==> src/rtl/maxnet_input_loader_if.sv <==
// maxnet_input_loader_if: upstream word stream with frame-type select
interface maxnet_input_loader_if #(parameter int DATA_W = 32);
  logic              in_valid;
  logic              in_ready;
  logic [DATA_W-1:0] in_data;
  logic              cfg_load_w;
  modport master (output in_valid, in_data, cfg_load_w, input in_ready);
  modport slave (input in_valid, in_data, cfg_load_w, output in_ready);
endinterface

==> src/rtl/maxnet_input_loader.sv <==
// maxnet_input_loader: assembles W matrix and clamped X vector for the Maxnet datapath
module maxnet_input_loader #(
  parameter int DATA_W = 32,
  parameter int N      = 4
) (
  input  logic                       clk,
  input  logic                       rst_n,
  maxnet_input_loader_if.slave       up,
  input  logic                       dp_done_i,
  output logic [N*DATA_W-1:0]        x_flat_o,
  output logic [N*N*DATA_W-1:0]      w_flat_o,
  output logic                       w_valid_o,
  output logic                       start_o,
  output logic                       busy_o,
  output logic                       all_zero_o
);
  localparam int WI = $clog2(N*N);
  localparam int XI = $clog2(N);
  localparam logic [4:0] W_LAST = 5'(N*N-1);
  localparam logic [4:0] X_LAST = 5'(N-1);
  typedef enum logic [2:0] {IDLE, LOAD_W, LOAD_X, PRESENT, WAIT_DONE} state_t;
  state_t            state_q, state_d;
  logic [4:0]        cnt_q;
  logic              any_pos_q, w_valid_q, all_zero_q;
  logic [DATA_W-1:0] w_q [N*N];
  logic [DATA_W-1:0] x_q [N];
  logic              hs, load_w_sel, w_last, x_last, clamp_zero;
  logic [DATA_W-1:0] cx;
  assign hs         = up.in_valid & up.in_ready;
  assign load_w_sel = up.cfg_load_w | ~w_valid_q;
  assign w_last     = cnt_q == W_LAST;
  assign x_last     = cnt_q == X_LAST;
  assign clamp_zero = up.in_data[31] | (&up.in_data[30:23] & |up.in_data[22:0]);
  assign cx         = clamp_zero ? '0 : up.in_data;
  // state register
  always_ff @(posedge clk or negedge rst_n)
    if (!rst_n) state_q <= IDLE;
    else        state_q <= state_d;
  // next-state decode
  always_comb begin
    state_d = state_q;
    unique case (state_q)
      IDLE:      state_d = hs ? (load_w_sel ? LOAD_W : LOAD_X) : IDLE;
      LOAD_W:    state_d = (hs && w_last) ? LOAD_X : LOAD_W;
      LOAD_X:    state_d = (hs && x_last) ? PRESENT : LOAD_X;
      PRESENT:   state_d = any_pos_q ? WAIT_DONE : IDLE;
      WAIT_DONE: state_d = dp_done_i ? IDLE : WAIT_DONE;
      default:   state_d = IDLE;
    endcase
  end
  // outputs decoded from state; in_ready is forced low while reset is held
  always_comb begin
    up.in_ready = rst_n & (state_q == IDLE || state_q == LOAD_W || state_q == LOAD_X);
    start_o     = (state_q == PRESENT) & any_pos_q;
    busy_o      = state_q == WAIT_DONE;
  end
  // word capture, section counter and frame flags
  always_ff @(posedge clk or negedge rst_n) begin
    if (!rst_n) begin
      cnt_q      <= '0;
      any_pos_q  <= 1'b0;
      w_valid_q  <= 1'b0;
      all_zero_q <= 1'b0;
      for (int i = 0; i < N*N; i++) w_q[i] <= '0;
      for (int i = 0; i < N; i++) x_q[i] <= '0;
    end else begin
      if (hs && state_q == IDLE) begin
        all_zero_q <= 1'b0;
        cnt_q      <= 5'd1;
        if (load_w_sel) begin
          w_q[0]    <= up.in_data;
          any_pos_q <= 1'b0;
        end else begin
          x_q[0]    <= cx;
          any_pos_q <= |cx[30:0];
        end
      end
      if (hs && state_q == LOAD_W) begin
        w_q[cnt_q[WI-1:0]] <= up.in_data;
        cnt_q              <= w_last ? '0 : cnt_q + 5'd1;
        if (w_last) w_valid_q <= 1'b1;
      end
      if (hs && state_q == LOAD_X) begin
        x_q[cnt_q[XI-1:0]] <= cx;
        any_pos_q          <= any_pos_q | (|cx[30:0]);
        cnt_q              <= x_last ? '0 : cnt_q + 5'd1;
      end
      if (state_q == PRESENT && !any_pos_q) all_zero_q <= 1'b1;
    end
  end
  for (genvar i = 0; i < N; i++) begin : g_x
    assign x_flat_o[i*DATA_W +: DATA_W] = x_q[i];
  end
  for (genvar k = 0; k < N*N; k++) begin : g_w
    assign w_flat_o[k*DATA_W +: DATA_W] = w_q[k];
  end
  assign w_valid_o  = w_valid_q;
  assign all_zero_o = all_zero_q;
endmodule

==> src/flat_wrapper.sv <==
// flat-port wrapper written by rule: the top's interface ports become plain ports
module maxnet_input_loader_flat 
#(
  parameter int DATA_W = 32,
  parameter int N      = 4
)
  (clk, rst_n, dp_done_i, x_flat_o, w_flat_o, w_valid_o, start_o, busy_o, all_zero_o, up_in_valid, up_in_data, up_cfg_load_w, up_in_ready);
  maxnet_input_loader_if #(.DATA_W(DATA_W)) up_i ();
  input  logic clk;
  input  logic rst_n;
  input  logic dp_done_i;
  output logic [N*DATA_W-1:0] x_flat_o;
  output logic [N*N*DATA_W-1:0] w_flat_o;
  output logic w_valid_o;
  output logic start_o;
  output logic busy_o;
  output logic all_zero_o;
  input wire logic [$bits(up_i.in_valid)-1:0] up_in_valid;
  input wire logic [$bits(up_i.in_data)-1:0] up_in_data;
  input wire logic [$bits(up_i.cfg_load_w)-1:0] up_cfg_load_w;
  output wire logic [$bits(up_i.in_ready)-1:0] up_in_ready;
  assign up_i.in_valid = up_in_valid;
  assign up_i.in_data = up_in_data;
  assign up_i.cfg_load_w = up_cfg_load_w;
  assign up_in_ready = up_i.in_ready;
  maxnet_input_loader #(.DATA_W(DATA_W), .N(N)) u_core (.clk(clk), .rst_n(rst_n), .up(up_i), .dp_done_i(dp_done_i), .x_flat_o(x_flat_o), .w_flat_o(w_flat_o), .w_valid_o(w_valid_o), .start_o(start_o), .busy_o(busy_o), .all_zero_o(all_zero_o));
endmodule
==> config.mk <==
export PLATFORM = asap7
export DESIGN_NAME = maxnet_input_loader_flat
export DESIGN_NICKNAME = d
export VERILOG_FILES = /design/src/rtl/maxnet_input_loader_if.sv /design/src/rtl/maxnet_input_loader.sv /design/src/flat_wrapper.sv
export SDC_FILE = /design/constraint.sdc
export NUM_CORES = 1
export LEC_CHECK = 0
export ABC_AREA = 0
export BUFFER_PORTS_ARGS = -buffer_cell BUFx2_ASAP7_75t_R
export CAP_MARGIN = 20
export CELL_PAD_IN_SITES_DETAIL_PLACEMENT = 1
export CELL_PAD_IN_SITES_GLOBAL_PLACEMENT = 2
export CORE_ASPECT_RATIO = 0.6
export CORE_MARGIN = 1
export CORE_UTILIZATION = 40
export CORNER = WC
export DETAILED_ROUTE_END_ITERATION = 8
export PLACE_DENSITY_LB_ADDON = 0.2
export REMOVE_ABC_BUFFERS = 1
export SLEW_MARGIN = 5
export SYNTH_ARGS = -nofsm -noshare
export SYNTH_HDL_FRONTEND = slang
export SYNTH_SLANG_ARGS = --single-unit
==> constraint.sdc <==
# times in ps, capacitances in fF
create_clock -name clk -period 950 [get_ports clk]
set_input_delay 190 -clock clk [delete_from_list [all_inputs] [get_ports clk]]
set_output_delay 190 -clock clk [all_outputs]
set_load 3 [all_outputs]
==> asap7_excerpts/config.mk <==
# Excerpt of asap7/config.mk
# The design's config.mk overrides what is set with ?=.
export DONT_USE_CELLS          = *x1p*_ASAP7* *xp*_ASAP7*
export DONT_USE_CELLS          += SDF* ICG*
export MIN_ROUTING_LAYER       ?= M2
export MIN_CLK_ROUTING_LAYER   ?= M4
export MAX_ROUTING_LAYER       ?= M7
==> asap7_excerpts/tech.lef <==
# Excerpt of asap7/lef/asap7_tech_1x_201209.lef
LAYER M1
  TYPE ROUTING ;
  DIRECTION VERTICAL ;
  PITCH 0.036 ;
  WIDTH 0.018 ;
END M1
LAYER M2
  TYPE ROUTING ;
  DIRECTION HORIZONTAL ;
  WIDTH 0.018 ;
  PITCH 0.045 0.036 ;
END M2
LAYER M3
  TYPE ROUTING ;
  DIRECTION VERTICAL ;
  PITCH 0.036 ;
  WIDTH 0.018 ;
END M3
LAYER M4
  TYPE ROUTING ;
  DIRECTION HORIZONTAL ;
  PITCH 0.048 ;
  WIDTH 0.024 ;
END M4
LAYER M5
  TYPE ROUTING ;
  DIRECTION VERTICAL ;
  PITCH 0.048 ;
  WIDTH 0.024 ;
END M5
LAYER M6
  TYPE ROUTING ;
  DIRECTION HORIZONTAL ;
  PITCH 0.064 ;
  WIDTH 0.032 ;
END M6
LAYER M7
  TYPE ROUTING ;
  DIRECTION VERTICAL ;
  PITCH 0.064 ;
  WIDTH 0.032 ;
  TYPE ROUTING ;
  DIRECTION VERTICAL ;
END M7
# Excerpt of asap7/lef/asap7sc7p5t_28_R_1x_220121a.lef
SITE asap7sc7p5t
  CLASS CORE ;
  SIZE 0.054 BY 0.270 ;
END asap7sc7p5t
==> asap7_excerpts/setRC.tcl <==
# Excerpt of asap7/setRC.tcl
# kohm/um and fF/um, for estimates until the routed wires are extracted.
set_layer_rc -layer M2 -resistance 4.62311E-02 -capacitance 1.84542E-01
set_layer_rc -layer M3 -resistance 3.63251E-02 -capacitance 1.53955E-01
set_layer_rc -layer M4 -resistance 2.03083E-02 -capacitance 1.89434E-01
set_layer_rc -layer M5 -resistance 1.93005E-02 -capacitance 1.71593E-01
set_layer_rc -layer M6 -resistance 1.18619E-02 -capacitance 1.76146E-01
set_layer_rc -layer M7 -resistance 1.25311E-02 -capacitance 1.47030E-01
set_wire_rc -signal -resistance 3.23151E-02 -capacitance 1.73323E-01
set_wire_rc -clock -resistance 5.13971E-02 -capacitance 1.44549E-01
==> asap7_excerpts/cells.lib <==
/* Parts of the Liberty data used for synthesis and timing (excerpt, values as in the source). It
   holds, for a selection of cell families, the type with the most instances after synthesis of run
   1. It also covers part of the worst setup path after layout of run 1. Delay tables are given for
   some arcs of that path, cut to the rows and columns near its slews and loads. Where several
   tables fit an arc's edges, the slowest sets its delay; tables that set no delay on this path are
   left out. The other tables are samples, cut to their first index points. Units and nominal
   conditions, the same in each file, are given once. Other cells, attributes and tables are
   omitted. */
/* asap7/lib/NLDM/asap7sc7p5t_AO_RVT_SS_nldm_211120.lib.gz */
library (asap7sc7p5t_AO_RVT_SS_nldm_211120) {
  delay_model : table_lookup;
  capacitive_load_unit (1,ff);
  leakage_power_unit : "1pW";
  time_unit : "1ps";
  voltage_unit : "1V";
  nom_temperature : 100;
  nom_voltage : 0.63;
  operating_conditions (PVT_0P63V_100C) {
    process : 1;
    temperature : 100;
    voltage : 0.63;
  }
  lu_table_template (delay_template_7x7_x1) {
    variable_1 : input_net_transition;
    variable_2 : total_output_net_capacitance;
  }
  cell (AO21x2_ASAP7_75t_R) {
    area : 0.10206;
    leakage_power () {
      value : 2239.41;
    }
    pin (Y) {
      direction : output;
      function : "(A1 * A2) + (B)";
    }
    pin (A1) {
      direction : input;
      capacitance : 0.514953;
    }
    pin (A2) {
      direction : input;
      capacitance : 0.529686;
    }
    pin (B) {
      direction : input;
      capacitance : 0.530288;
    }
  }
  cell (AO32x2_ASAP7_75t_R) {
    area : 0.13122;
    pin (Y) {
      direction : output;
      function : "(A1 * A2 * A3) + (B1 * B2)";
      timing () {
        related_pin : "B1";
        timing_sense : positive_unate;
        timing_type : combinational;
        when : "(A1 * A2 * !A3 * B2)";
        cell_rise (delay_template_7x7_x1) {
          index_1 ("80, 160");
          index_2 ("11.52, 23.04");
          values ( \
            "102.507, 140.048", \
            "121.353, 159.074" \
          );
        }
      }
    }
    pin (A1) {
      direction : input;
      capacitance : 0.473206;
    }
    pin (A2) {
      direction : input;
      capacitance : 0.383305;
    }
    pin (A3) {
      direction : input;
      capacitance : 0.430545;
    }
    pin (B1) {
      direction : input;
      capacitance : 0.416971;
    }
    pin (B2) {
      direction : input;
      capacitance : 0.37331;
    }
  }
}
/* asap7/lib/NLDM/asap7sc7p5t_INVBUF_RVT_SS_nldm_220122.lib.gz */
library (asap7sc7p5t_INVBUF_RVT_SS_nldm_211120) {
  lu_table_template (delay_template_7x7_x1) {
    variable_1 : input_net_transition;
    variable_2 : total_output_net_capacitance;
  }
  cell (BUFx8_ASAP7_75t_R) {
    area : 0.17496;
    pin (Y) {
      direction : output;
      function : "A";
      timing () {
        related_pin : "A";
        timing_sense : positive_unate;
        timing_type : combinational;
        cell_rise (delay_template_7x7_x1) {
          index_1 ("5, 10");
          index_2 ("11.52, 23.04, 46.08");
          values ( \
            "37.8182, 48.1572, 67.4744", \
            "39.5723, 49.9096, 69.2302" \
          );
        }
      }
    }
    pin (A) {
      direction : input;
      capacitance : 0.795801;
    }
  }
  cell (INVx1_ASAP7_75t_R) {
    area : 0.04374;
    leakage_power () {
      value : 707.158;
    }
    pin (Y) {
      direction : output;
      function : "!A";
    }
    pin (A) {
      direction : input;
      capacitance : 0.578766;
    }
  }
}
/* asap7/lib/NLDM/asap7sc7p5t_SEQ_RVT_SS_nldm_220123.lib */
library (asap7sc7p5t_SEQ_RVT_SS_nldm_220123) {
  power_lut_template (passive_power_template_7x1) {
    variable_1 : input_transition_time;
  }
  cell (DFFASRHQNx1_ASAP7_75t_R) {
    area : 0.37908;
    leakage_power () {
      value : 4004.39;
    }
    pin (QN) {
      direction : output;
      function : "IQN";
    }
    pin (CLK) {
      direction : input;
      capacitance : 0.433982;
      internal_power () {
        when : "(!D * !RESETN * !SETN * !QN)";
        rise_power (passive_power_template_7x1) {
          index_1 ("5, 10, 20");
          values ( \
            "0.212268, 0.210696, 0.208206" \
          );
        }
      }
    }
    pin (D) {
      direction : input;
      capacitance : 0.527811;
    }
    pin (RESETN) {
      direction : input;
      capacitance : 0.704025;
    }
    pin (SETN) {
      direction : input;
      capacitance : 1.02641;
    }
    ff (IQN,IQNN) {
      clear : "!SETN";
      clocked_on : "CLK";
      next_state : "!D";
      preset : "!RESETN";
    }
  }
}
/* asap7/lib/NLDM/asap7sc7p5t_SIMPLE_RVT_SS_nldm_211120.lib.gz */
library (asap7sc7p5t_SIMPLE_RVT_SS_nldm_211120) {
  lu_table_template (delay_template_7x7_x1) {
    variable_1 : input_net_transition;
    variable_2 : total_output_net_capacitance;
  }
  power_lut_template (power_template_7x7_x1) {
    variable_1 : input_transition_time;
    variable_2 : total_output_net_capacitance;
  }
  cell (AND4x1_ASAP7_75t_R) {
    area : 0.10206;
    pin (Y) {
      direction : output;
      function : "(A * B * C * D)";
      timing () {
        related_pin : "D";
        timing_sense : positive_unate;
        timing_type : combinational;
        cell_rise (delay_template_7x7_x1) {
          index_1 ("10, 20, 40");
          index_2 ("5.76, 11.52");
          values ( \
            "81.602, 118.901", \
            "83.499, 120.806", \
            "86.797, 124.097" \
          );
        }
      }
    }
    pin (A) {
      direction : input;
      capacitance : 0.553061;
    }
    pin (B) {
      direction : input;
      capacitance : 0.510941;
    }
    pin (C) {
      direction : input;
      capacitance : 0.507309;
    }
    pin (D) {
      direction : input;
      capacitance : 0.526481;
    }
  }
  cell (NOR2x1_ASAP7_75t_R) {
    area : 0.08748;
    leakage_power () {
      value : 1352.53;
    }
    pin (Y) {
      direction : output;
      function : "(!A * !B)";
      timing () {
        related_pin : "B";
        timing_sense : negative_unate;
        timing_type : combinational;
        cell_fall (delay_template_7x7_x1) {
          index_1 ("80, 160, 320");
          index_2 ("0.72, 1.44, 2.88");
          values ( \
            "27.8939, 35.2207, 46.3748", \
            "38.4387, 48.4326, 64.1508", \
            "53.7454, 67.3051, 89.0294" \
          );
        }
      }
      internal_power () {
        related_pin : "B";
        rise_power (power_template_7x7_x1) {
          index_1 ("5, 10, 20");
          index_2 ("0.72, 1.44, 2.88");
          values ( \
            "0.179063, 0.181669, 0.1831", \
            "0.174262, 0.177388, 0.180003", \
            "0.170389, 0.172932, 0.176836" \
          );
        }
      }
    }
    pin (A) {
      direction : input;
      capacitance : 0.940205;
    }
    pin (B) {
      direction : input;
      capacitance : 0.955654;
    }
  }
}
Yosys cells after proc, flatten, opt, wreduce, memory -nomap -nowiden
Index checks and enable logic that the tools add are counted.
- add/sub/neg operators: 1
- multiply operators: 0
- divide/modulo/power cells: 0
- order comparisons: 4
- equal/unequal tests: 6
- shift-type cells: 0
- multiplexer cells: 30
- bitwise gates (word level): 10
- reductions and logical operators: 19
- operators by type and width (cell ; number):
    512-bit bitwise mux ; 1
    512-bit two-way mux ; 1
    32-bit two-way mux ; 7
    128-bit bitwise mux ; 1
    32-bit demux with 4-bit select ; 1
    128-bit two-way mux ; 1
    32-bit demux with 2-bit select ; 1
    31-bit OR reduction ; 1
    5-bit two-way mux ; 5
    23-bit OR reduction ; 1
    3-bit one-hot mux with 5 select lines ; 1
    3-bit two-way mux ; 3
    1-bit logical AND ; 8
    8-bit AND reduction ; 1
    3-bit by 2-bit == test with 1-bit output, second input constant ; 2
    1-bit two-way mux ; 6
    5-bit by 1-bit adder with 5-bit output, second input constant ; 1
    5-bit by 2-bit == test with 1-bit output, second input constant ; 1
    5-bit by 4-bit == test with 1-bit output, second input constant ; 1
    5-bit >= comparator, second input constant ; 1
    5-bit by 1-bit < comparator with 1-bit output, second input constant ; 1
    4-bit NOT with 5-bit output ; 1
    1-bit AND ; 4
    2-bit two-way mux ; 2
    13 further kinds ; 17
- register bits: 651
- latch bits: 0
- RAM bits: 0
- memory bits (read-only): 0
- input port bits: 37
- output and inout port bits: 645
- logic and storage cells: 95
- memories kept: 0

Logic depth before layout (Yosys ltp)
Gate-level depths: netlist of run 1.
- word-level depth: 9
- gate-level depth with buffers: 8
- mapped depth without buffers: 5

Worst setup path before layout of run 1
No wires, ideal clock.
- kind: input -> register
- start point: input up_in_data[22]
- end point: register u_core.x_q, in the netlist u_core.x_flat_o[30]
- library setup time: 34.0 ps
- arrival: 479.3 ps
- required time: 916.0 ps
- setup slack: 436.7 ps
- cell stages on the path: 7
- buffers on the path: 2
- cells stage by stage: BUFx2 -> OR4x1 -> NOR2x1 -> AO32x2 -> BUFx12f -> AND2x4 -> AO21x2
- word-level cells in the longest chain between the ends: 8
- RTL lines (what ; line ; RTL):
    start: declaration ; flat_wrapper.sv:19 ; input wire logic [$bits(up_i.in_data)-1:0] up_in_data;
    23-bit OR reduction * ; maxnet_input_loader.sv:33 ; assign clamp_zero = up.in_data[31] | (&up.in_data[30:23] & |up.in_data[22:0]);
    1-bit AND * ; maxnet_input_loader.sv:33 ;
    1-bit bitwise OR * ; maxnet_input_loader.sv:33 ;
    32-bit two-way mux * ; maxnet_input_loader.sv:34 ; assign cx = clamp_zero ? '0 : up.in_data;
    32-bit two-way mux ; maxnet_input_loader.sv:70 ; if (load_w_sel) begin
    32-bit two-way mux ; maxnet_input_loader.sv:67 ; if (hs && state_q == IDLE) begin
    128-bit bitwise mux ; maxnet_input_loader.sv:84 ; x_q[cnt_q[XI-1:0]] <= cx;
    128-bit two-way mux * ; maxnet_input_loader.sv:83 ; if (hs && state_q == LOAD_X) begin
    end: declaration ; maxnet_input_loader.sv:26 ; logic [DATA_W-1:0] x_q [N];
Every way passes the cells marked *; elsewhere a longest branch is shown, timed or not.
A chain may end at the register's enable or synchronous reset.

Worst setup path in the final report of run 1
- start point: input rst_n
- end point: register u_core.w_q, in the netlist u_core.w_flat_o[28]
- word-level cells in the longest chain between the ends: 6
- RTL lines (what ; line ; RTL):
    start: declaration ; flat_wrapper.sv:10 ; input logic rst_n;
    1-bit AND * ; maxnet_input_loader.sv:53 ; up.in_ready = rst_n & (state_q == IDLE || state_q == LOAD_W || state_q == LOAD_X);
    1-bit AND * ; maxnet_input_loader.sv:29 ; assign hs = up.in_valid & up.in_ready;
    1-bit logical AND ; maxnet_input_loader.sv:67 ;
    32-bit two-way mux ; maxnet_input_loader.sv:67 ;
    512-bit bitwise mux ; maxnet_input_loader.sv:79 ; w_q[cnt_q[WI-1:0]] <= up.in_data;
    512-bit two-way mux * ; maxnet_input_loader.sv:78 ; if (hs && state_q == LOAD_W) begin
    end signal: indexed assignment ; maxnet_input_loader.sv:79 ;
    end: declaration ; maxnet_input_loader.sv:25 ; logic [DATA_W-1:0] w_q [N*N];
Marked as above.

The excerpt's cells in the synthesized netlist of run 1
- instances and area (library cell ; number ; total area (µm²)):
    INVx1 ; 655 ; 28.650
    DFFASRHQNx1 ; 651 ; 246.781
    NOR2x1 ; 651 ; 56.949
    AO21x2 ; 368 ; 37.558
    AND4x1 ; 5 ; 0.510
    AO32x2 ; 1 ; 0.131
    other types (25) ; 575 ; 59.836
    all cells ; 2906 ; 430.416

Cell delays on the worst setup path of the routed design of run 1
Extracted parasitics: loads include the wires, and delays are computed at the effective capacitance, not at the whole load.
- kind: input -> register
- input arrival: 190.0 ps
- arc by arc (library cell ; arc ; transitions ; input wire delay (ps) ; input transition (ps) ; fanout ; load capacitance (fF) ; arc delay (ps) ; output arrival (ps)):
    BUFx8 ; A to Y ; rise to rise ; 0.0 ; 0.1 ; 38 ; 35.92 ; 46.1 ; 236.1
    AND2x4 ; A to Y ; rise to rise ; 19.2 ; 101.3 ; 7 ; 4.14 ; 48.7 ; 304.0
    AND4x1 ; D to Y ; rise to rise ; 0.4 ; 24.8 ; 10 ; 7.33 ; 94.1 ; 398.5
    AO32x2 ; B1 to Y ; rise to rise ; 1.0 ; 119.0 ; 16 ; 15.31 ; 122.9 ; 522.3
    BUFx3 ; A to Y ; rise to rise ; 2.9 ; 125.2 ; 30 ; 29.88 ; 102.6 ; 627.8
    NOR2x1 ; B to Y ; rise to fall ; 23.9 ; 177.5 ; 1 ; 0.59 ; 38.3 ; 690.0
    AO21x1 ; B to Y ; fall to fall ; 0.0 ; 39.7 ; 1 ; 0.73 ; 39.6 ; 729.7
- arrival: 729.7 ps
- required time: 1065.6 ps
- setup slack: 335.9 ps

==> impl_metrics.env, run 1 <==
export IMPL_outcome="completed"
export IMPL_min_path_type="input pin to asynchronous set/reset pin"
export IMPL_syn_area_um2=430
export IMPL_ys_warn_count=1
export IMPL_fin_crit_ps=614
export IMPL_min_period_over_period=0.646
export IMPL_crit_type="input pin to flop"
export IMPL_tightest_slew_ps=265
export IMPL_clock_latency_ps=135
export IMPL_drv_cap=0
export IMPL_setup_violations=0
export IMPL_core_um2=1060
export IMPL_place_inst=4327
export IMPL_asyncSetResetFlopFracSynth=1.00
export IMPL_drtAntennaViolNets=0
export IMPL_ir_worst_vdd_uv=1610
export IMPL_reg2reg_depth=5
export IMPL_postCtsHoldBufs=0
export IMPL_cp_max_fo=38
export IMPL_ff2ff_setup_slack_ps=345
export IMPL_critical_path_top_delay_family="simple AND/OR/NAND/NOR gates"
export IMPL_cts_buffers=36
export IMPL_p_leak_nw=4860
export IMPL_hold_viol=0
export IMPL_cts_num_sinks=651
export IMPL_drc=0
export IMPL_gp_congestion=0.567
export IMPL_syn_inst=2906
export IMPL_critPathSlowestCell="AO32x2"
export IMPL_yosysTopAreaCellShare=0.573
export IMPL_cts_max_path_buffers=3
export IMPL_endpoint_kind="flop"
export IMPL_yosysTopAreaCell="DFFASRHQNx1"
export IMPL_htreeDepth=2
export IMPL_syn2layout_area_growth_pct=18.7
export IMPL_grt_pass1_wl_um=17900
export IMPL_arrival_ps=730
export IMPL_globalRoute_totalOverflow=0
export IMPL_pin_count=682
export IMPL_diodes=0
export IMPL_reg2reg_to="u_core.w_flat_o[300]"
export IMPL_cts_setup_buffers=0
export IMPL_cp_data_required_time_ps=1066
export IMPL_synth_avg_cell_area_um2=0.148
export IMPL_cp_num_buf_inv=2
export IMPL_drive_gt1_frac=0.298
export IMPL_totalPowerFinal_mw=2.76
export IMPL_cts_tree="done"
export IMPL_start_kind="input pin"
export IMPL_drv_slew=0
export IMPL_timing_slew_headroom=0.173
export IMPL_seq_area_frac_synth=0.573
export IMPL_dp_hpwl_um=9300
export IMPL_grt_setup_unrepaired="false"
export IMPL_die_area_um2=1220
export IMPL_synth_main_ff_cell="DFFASRHQNx1"
export IMPL_first_pass_iters=4
export IMPL_fin_cells=4389
export IMPL_postCtsResizedCells=0
export IMPL_first_global_vias=26500
export IMPL_final_setup_skew_ps=13.4
export IMPL_vias=30500
export IMPL_ys_types=31
export IMPL_fp_dieH_um=27.4
export IMPL_cpPeakStageDelay_ps=123
export IMPL_ys_top_cells_by_area="DFFASRHQNx1 57%, NOR2x1 13%, AO21x2 8.7%"
export IMPL_ys_ff_latch=651
export IMPL_row_count=93
export IMPL_wire_per_inst_um=2.88
export IMPL_fin_tns_setup_ps=0
export IMPL_fmax_mhz=1630
export IMPL_reg2reg_from="u_core.state_q[0]"
export IMPL_final_util=0.481
export IMPL_hold_slack_ps=52.8
export IMPL_drt_wl_total_um=12700
export IMPL_drtIter0Drc=591
export IMPL_powerDensity_nw_per_um2=5410
export IMPL_viasPerCell=6.95
export IMPL_initial_utilization=0.405
export IMPL_final_nets=4169
export IMPL_crit_chain="BUFx8, AND2x4, AND4x1, AO32x2, BUFx3, NOR2x1, AO21x1"
export IMPL_die_w_um=44.3
export IMPL_grt_max_degree=83
export IMPL_cts_root_buffer="BUFx8"
export IMPL_path_clk_slew_ps=24
export IMPL_grtUsageTotal=0.121
export IMPL_port_buffers=681
kinds of logic after synthesis:
kind of cell | synth area share
XOR/XNOR | 0.000745
other | 0.000102
AO/OA/AOI/OAI | 0.145
flip-flops | 0.573
buffers and inverters | 0.125
AND/OR/NAND/NOR | 0.156
worst register-to-register path: stages, from the launching register on:
cell and delay (ps):
DFFASRHQNx1 122, INVx1 40, AND4x2 89, AND3x2 157, BUFx2 114, AO21x2 48
metrics by stage:
step	worst slack [ps]	cell area, um^2
6_report	336	511
5_1_grt	314	511
4_1_cts	331	511
3_5_place_dp	227	497
3_3_place_gp	231	497
2_1_floorplan	145	434
area by class of cell:
class | instances | area, um^2
well taps | 233 | 6.79
inverters | 655 | 28.6
clock buffers | 49 | 12.9
multi-input cells | 1392 | 130
flip-flops and latches | 651 | 247
fillers | 7214 | 551
clock inverters | 13 | 1.40
repair buffers | 745 | 56.0
tie cells | 651 | 28.5
metal layers:
layer | vias to the layer above | wire (um) | global-route usage
M6 | 2 | 0 | 0
M3 | 1912 | 6090 | 0.246
M2 | 17600 | 4870 | 0.288
M7 | - | 7 | 0
M1 | 10400 | - | -
M5 | 2 | 541 | 0.0292
M4 | 562 | 1140 | 0.0330
synthesized netlist by cell type (2+ instances only):
cell type    number
AO21x2          368
BUFx6f           14
INVx1           655
BUFx2            97
OR4x1             7
XNOR2x2           2
BUFx12f          39
AND3x1           10
AND2x2           14
NOR2x1          651
AND2x4           33
AO221x1           2
NAND2x1           3
OR3x1             4
BUFx3            36
AND3x2            9
BUFx4f           20
AND4x1            5
AO32x1            3
AO21x1          273
DFFASRHQNx1     651
state kept, by name (all words and copies together) (netlist names):
signal,flops
u_core.any_pos_q,1
u_core.all_zero_o,1
u_core.state_q,3
u_core.cnt_q,5
u_core.x_flat_o,128
u_core.w_flat_o,512
u_core.w_valid_o,1
power breakdown:
part,switching [mW],internal (mW)
combinational,0.610,0.532
clock,0.228,0.228
sequential,0.175,0.984
how the worst max path moves through the flow:
stage                            to  depth (start not counted)  slack (ps)               from
5_1_grt                     start_o                          4         314  u_core.state_q[2]
3_3_place_gp   u_core.w_flat_o[310]                          6         231              rst_n
3_5_place_dp   u_core.w_flat_o[310]                          6         227              rst_n
2_1_floorplan    u_core.x_flat_o[0]                          5         145              rst_n
6_report        u_core.w_flat_o[28]                          7         336              rst_n
4_1_cts                     start_o                          4         331  u_core.state_q[2]
layout by cell type, fill, tap and decap left out, drive strengths merged:
| cell type | synthesis | routed |
|---|---|---|
| AND2 | 47 | 47 |
| AND3 | 19 | 19 |
| AND4 | 6 | 6 |
| AND5 | 1 | 1 |
| AO21 | 641 | 641 |
| AO221 | 2 | 2 |
| AO32 | 4 | 4 |
| AOI21 | 1 | 1 |
| BUF | 207 | 794 |
| CKINVDC | 0 | 1 |
| DFFASRHQN | 651 | 651 |
| INV | 655 | 667 |
| NAND2 | 3 | 3 |
| NOR2 | 651 | 651 |
| NOR3 | 1 | 1 |
| OA21 | 1 | 1 |
| OAI22 | 1 | 1 |
| OR2 | 1 | 1 |
| OR3 | 4 | 4 |
| OR4 | 7 | 7 |
| TIEHI | 1 | 651 |
| XNOR2 | 2 | 2 |
Note: power is estimated with default switching activity, not from simulation.
==> inputs of run 2 (changes only) <==
--- a/config.mk
+++ b/config.mk
@@ -12,7 +12,7 @@
 export CELL_PAD_IN_SITES_GLOBAL_PLACEMENT = 2
 export CORE_ASPECT_RATIO = 0.6
 export CORE_MARGIN = 1
-export CORE_UTILIZATION = 40
+export CORE_UTILIZATION = 37
 export CORNER = WC
 export DETAILED_ROUTE_END_ITERATION = 8
 export PLACE_DENSITY_LB_ADDON = 0.2
==> constraint.sdc (replaced) <==
# times in ps, capacitances in fF
create_clock -name clk -period 610 [get_ports clk]
set_input_delay 122 -clock clk [delete_from_list [all_inputs] [get_ports clk]]
set_output_delay 122 -clock clk [all_outputs]
set_load 3 [all_outputs]
==> impl_metrics.env, run 2 (same netlist as run 1, synthesis figures left out) <==
export IMPL_die_w_um=46.0
export IMPL_fin_crit_ps=532
export IMPL_globalRoute_totalOverflow=0
export IMPL_final_nets=4222
export IMPL_drive_gt1_frac=0.307
export IMPL_setup_slack_ps=78.0
export IMPL_drc=0
export IMPL_final_common_cell="BUFx2"
export IMPL_pre_cts_ws_ps=22.2
export IMPL_drtIter0Drc=681
export IMPL_start_kind="input pin"
export IMPL_first_global_vias=27500
export IMPL_fp_dieH_um=28.4
export IMPL_ff2ff_setup_slack_ps=93
export IMPL_p_leak_nw=5110
export IMPL_powerDensity_nw_per_um2=8610
export IMPL_initial_utilization=0.374
export IMPL_drtAntennaViolNets=0
export IMPL_wire_per_inst_um=2.99
export IMPL_cts_num_sinks=651
export IMPL_clock_latency_ps=112
export IMPL_hold_viol=0
export IMPL_gp_congestion=0.565
export IMPL_min_path_type="input pin to asynchronous set/reset pin"
export IMPL_row_count=97
export IMPL_grt_pass1_wl_um=18600
export IMPL_critPathSlowestCell="BUFx5"
export IMPL_cts_root_buffer="BUFx16f"
export IMPL_min_period_over_period=0.872
export IMPL_largest_register_ffs=512
export IMPL_grt_setup_unrepaired="false"
export IMPL_cts_max_path_buffers=3
export IMPL_cp_max_fo=69
export IMPL_crit_chain="BUFx2, BUFx8, BUFx5, BUFx5, BUFx2"
export IMPL_dp_hpwl_um=9940
export IMPL_syn2layout_area_growth_pct=20.9
export IMPL_arrival_ps=668
export IMPL_fillers=7655
export IMPL_crit_type="input pin to asynchronous set/reset pin"
export IMPL_cts_tree="done"
export IMPL_pin_count=682
export IMPL_outcome="completed"
export IMPL_drt_m2_wl_um=5200
export IMPL_fmax_mhz=1880
export IMPL_core_um2=1150
export IMPL_endpoint_kind="asynchronous set/reset pin"
export IMPL_tightest_slew_ps=267
export IMPL_setup_violations=0
export IMPL_ir_worst_vdd_uv=2650
export IMPL_viasPerCell=6.92
export IMPL_layout_common_cells="748 x BUFx2, 655 x INVx1, 651 x NOR2x1, 651 x DFFASRHQNx1, 651 x TIEHIx1"
export IMPL_vias=30800
export IMPL_cts_buffers=36
export IMPL_die_area_um2=1310
export IMPL_wl_m3_um=6310
export IMPL_grt_max_degree=80
export IMPL_final_setup_skew_ps=9.33
export IMPL_drv_cap=0
export IMPL_path_clk_slew_ps=22
export IMPL_diodes=0
export IMPL_cts_setup_buffers=0
export IMPL_port_buffers=681
export IMPL_m4_length_um=1170
export IMPL_cp_data_required_time_ps=746
export IMPL_first_pass_iters=4
export IMPL_drt_wl_total_um=13300
export IMPL_totalPowerFinal_mw=4.48
export IMPL_drv_slew=0
export IMPL_cpPeakStageDelay_ps=137
export IMPL_grtUsageTotal=0.119
export IMPL_timing_slew_headroom=0.165
export IMPL_htreeDepth=2
## run 2: report_power, final
part,switching (mW),leakage [nW],internal (mW)
sequential,0.276,1830,1.53
combinational,0.965,2870,0.833
clock,0.361,403,0.505
total,1.60,5110,2.87
## run 2: cell type report
| cell class | count | area [um^2] | share of cell area |
|---|---|---|---|
| Clock buffer | 47 | 17.1 | 0.0328 |
| Tie cell | 651 | 28.5 | 0.0547 |
| Inverter | 655 | 28.6 | 0.0551 |
| Sequential cell | 651 | 247 | 0.474 |
| Clock inverter | 15 | 1.37 | 0.00263 |
| Tap cell | 243 | 7.09 | 0.0136 |
| Multi-Input combinational cell | 1392 | 130 | 0.250 |
| Timing Repair Buffer | 798 | 60.8 | 0.117 |
## run 2: repair_timing
| item | CTS | global route |
|---|---|---|
| hold buffers | 1 | 0 |
| endpoints found under the hold margin | 14 | 0 |
| resized for setup | 0 | 0 |
## run 2: through the flow
step | hold slack (ps) | instances | setup TNS [ps] | cell area (um^2) | util
final | 32.0 | 4452 | 0 | 520 | 0.452
after global routing | 19.7 | 4452 | 0 | 520 | 0.452
after CTS | 18.5 | 4452 | 0 | 520 | 0.452
after detailed placement | 86.7 | 4389 | 0 | 502 | 0.436
after global placement | 86.6 | 4389 | 0 | 502 | 0.436
after floorplan | 80.5 | 3349 | -15155 | 434 | -
## run 2: final timing paths
path	start	end	cells past startpoint
min in group clk	dp_done_i	u_core.state_q[2]	3
worst min-delay path	rst_n	u_core.x_flat_o[69]	2
worst max register to register	u_core.state_q[0]	u_core.w_flat_o[208]	6
worst min register to register	u_core.x_flat_o[63]	u_core.x_flat_o[63]	1
max in group clk	u_core.state_q[2]	start_o	4
worst max-delay path	rst_n	u_core.w_flat_o[55]	5
## run 2: worst max-delay path, delay by kind of cell
kind	cells	cell delay, ps
buf+inv	5	445
## run 2: metal layers
metal	up-vias	share of wire	GRT usage
M7	-	0	0
M6	0	0.00023	0
M5	4	0.047	0.0286
M4	571	0.088	0.0353
M3	1870	0.47	0.241
M2	17900	0.39	0.279
M1	10500	-	-
==> inputs of run 3 (changes only) <==
--- a/config.mk
+++ b/config.mk
@@ -11,11 +11,10 @@
 export CELL_PAD_IN_SITES_DETAIL_PLACEMENT = 1
 export CELL_PAD_IN_SITES_GLOBAL_PLACEMENT = 2
 export CORE_ASPECT_RATIO = 0.6
-export CORE_MARGIN = 1
 export CORE_UTILIZATION = 37
 export CORNER = WC
 export DETAILED_ROUTE_END_ITERATION = 8
-export PLACE_DENSITY_LB_ADDON = 0.2
+export PLACE_DENSITY = 0.91
 export REMOVE_ABC_BUFFERS = 1
 export SLEW_MARGIN = 5
 export SYNTH_ARGS = -nofsm -noshare
==> impl_metrics.env, run 3 (same netlist as run 1, synthesis figures left out) <==
export IMPL_fmax_mhz=1840
export IMPL_die_w_um=46.0
export IMPL_final_nets=4228
export IMPL_row_count=97
export IMPL_place_inst=4396
export IMPL_grt_pass1_wl_um=18600
export IMPL_drtIter0Drc=723
export IMPL_setup_slack_ps=67.7
export IMPL_hold_viol=0
export IMPL_crit_chain="INVx1, OR3x1, NOR2x1, BUFx2"
export IMPL_fillers=7486
export IMPL_setup_violations=0
export IMPL_drc=0
export IMPL_drv_slew=0
export IMPL_start_kind="flop"
export IMPL_path_clk_slew_ps=22
export IMPL_fin_cells=4457
export IMPL_grt_setup_unrepaired="false"
export IMPL_postCtsHoldBufs=0
export IMPL_cts_root_buffer="BUFx16f"
export IMPL_crit_type="flop to output pin"
export IMPL_endpoint_kind="output pin"
export IMPL_gp_congestion=0.565
export IMPL_cp_num_buf_inv=2
export IMPL_critical_path_top_delay_family="flip-flops"
export IMPL_fin_tns_setup_ps=0
export IMPL_core_um2=1150
export IMPL_final_util=0.453
export IMPL_largest_register_ffs=512
export IMPL_cts_tree="done"
export IMPL_grt_max_degree=85
export IMPL_pre_cts_ws_ps=49.8
export IMPL_p_comb_frac=0.402
export IMPL_final_common_cell="BUFx2"
export IMPL_p_sw_mw=1.59
export IMPL_ir_worst_vdd_uv=2880
export IMPL_pin_count=682
export IMPL_cp_data_required_time_ps=488
export IMPL_timing_slew_headroom=0.186
export IMPL_fin_crit_ps=542
export IMPL_diodes=0
export IMPL_cts_setup_buffers=0
export IMPL_design_area_um2=521
export IMPL_totalPowerFinal_mw=4.49
export IMPL_vias=31000
export IMPL_drive_gt1_frac=0.308
export IMPL_cts_max_path_buffers=3
export IMPL_p_leak_nw=5130
export IMPL_drtAntennaViolNets=0
export IMPL_min_path_type="input pin to flop"
export IMPL_critPathSlowestCell="DFFASRHQNx1"
export IMPL_htreeDepth=2
export IMPL_port_buffers=681
export IMPL_cts_num_sinks=651
export IMPL_postCtsResizedCells=0
export IMPL_cpPeakStageDelay_ps=127
export IMPL_p_sw_frac=0.355
export IMPL_wire_per_inst_um=2.97
export IMPL_arrival_ps=420
export IMPL_clock_latency_ps=116
export IMPL_syn2layout_area_growth_pct=21.1
export IMPL_hold_slack_ps=43.1
export IMPL_p_clk_frac=0.194
export IMPL_drv_cap=0
export IMPL_outcome="completed"
export IMPL_min_period_over_period=0.889
export IMPL_powerDensity_nw_per_um2=8610
export IMPL_fp_dieH_um=28.4
export IMPL_layout_common_cells="749 x BUFx2, 655 x INVx1, 651 x NOR2x1, 651 x DFFASRHQNx1, 651 x TIEHIx1"
export IMPL_initial_utilization=0.374
export IMPL_dp_hpwl_um=9940
export IMPL_cp_max_fo=8
export IMPL_dpl_instance_area_um2=502
export IMPL_p_int_mw=2.89
export IMPL_tightest_slew_ps=261
export IMPL_cts_buffers=36
export IMPL_grtUsageTotal=0.118
export IMPL_seqPwrFrac=0.405
export IMPL_final_setup_skew_ps=11.6
export IMPL_viasPerCell=6.95
export IMPL_seq_area_um2=247
export IMPL_globalRoute_totalOverflow=0
export IMPL_multiInputGateArea_um2=130
export IMPL_drt_wl_total_um=13200
export IMPL_die_area_um2=1310
export IMPL_first_global_vias=28200
export IMPL_first_pass_iters=4
==> run 3: power by group through the flow <==
stage | Clock, mW | Combinational (mW) | Sequential [mW]
2_1_floorplan | 0 | 1.21 | 1.78
3_3_place_gp | 0 | 1.79 | 1.83
3_5_place_dp | 0 | 1.81 | 1.83
4_1_cts | 0.875 | 1.81 | 1.81
5_1_grt | 0.906 | 1.89 | 1.84
6_report | 0.869 | 1.80 | 1.81
==> run 3: worst reg2reg max path, stage by stage, from the launching register on <==
cell and delay, ps:
DFFASRHQNx1 124, INVx1 45, AND4x2 91, AND3x1 101, BUFx2 89, NOR2x1 36, AO21x1 37
==> run 3: path summary, 6_finish.rpt <==
| path | start | end | slack, ps | cells past startpoint |
|---|---|---|---|---|
| min in group asynchronous | rst_n | u_core.w_flat_o[164] | 54 | 2 |
| setup / recovery | u_core.state_q[2] | start_o | 68 | 4 |
| hold / removal | dp_done_i | u_core.state_q[2] | 43 | 3 |
| setup reg to reg | u_core.state_q[0] | u_core.w_flat_o[84] | 78 | 6 |
| hold reg to reg | u_core.x_flat_o[63] | u_core.x_flat_o[63] | 87 | 1 |
| max in group asynchronous | rst_n | u_core.w_flat_o[247] | 165 | 4 |
==> run 3: metal layers <==
metal / GRT usage / wire, um
M2: 0.271 / 4730
M3: 0.238 / 6240
M4: 0.0498 / 1750
M5: 0.0235 / 531
M6: 0 / 0
M7: 0 / 0
==> run 3: final cells by class <==
class / instances / share of cell area
Clock buffer: 50 / 0.0341
Timing Repair Buffer: 804 / 0.118
Inverter: 655 / 0.0550
Tie cell: 651 / 0.0546
Multi-Input combinational cell: 1392 / 0.250
Tap cell: 243 / 0.0136
Clock inverter: 11 / 0.00173
Sequential cell: 651 / 0.474
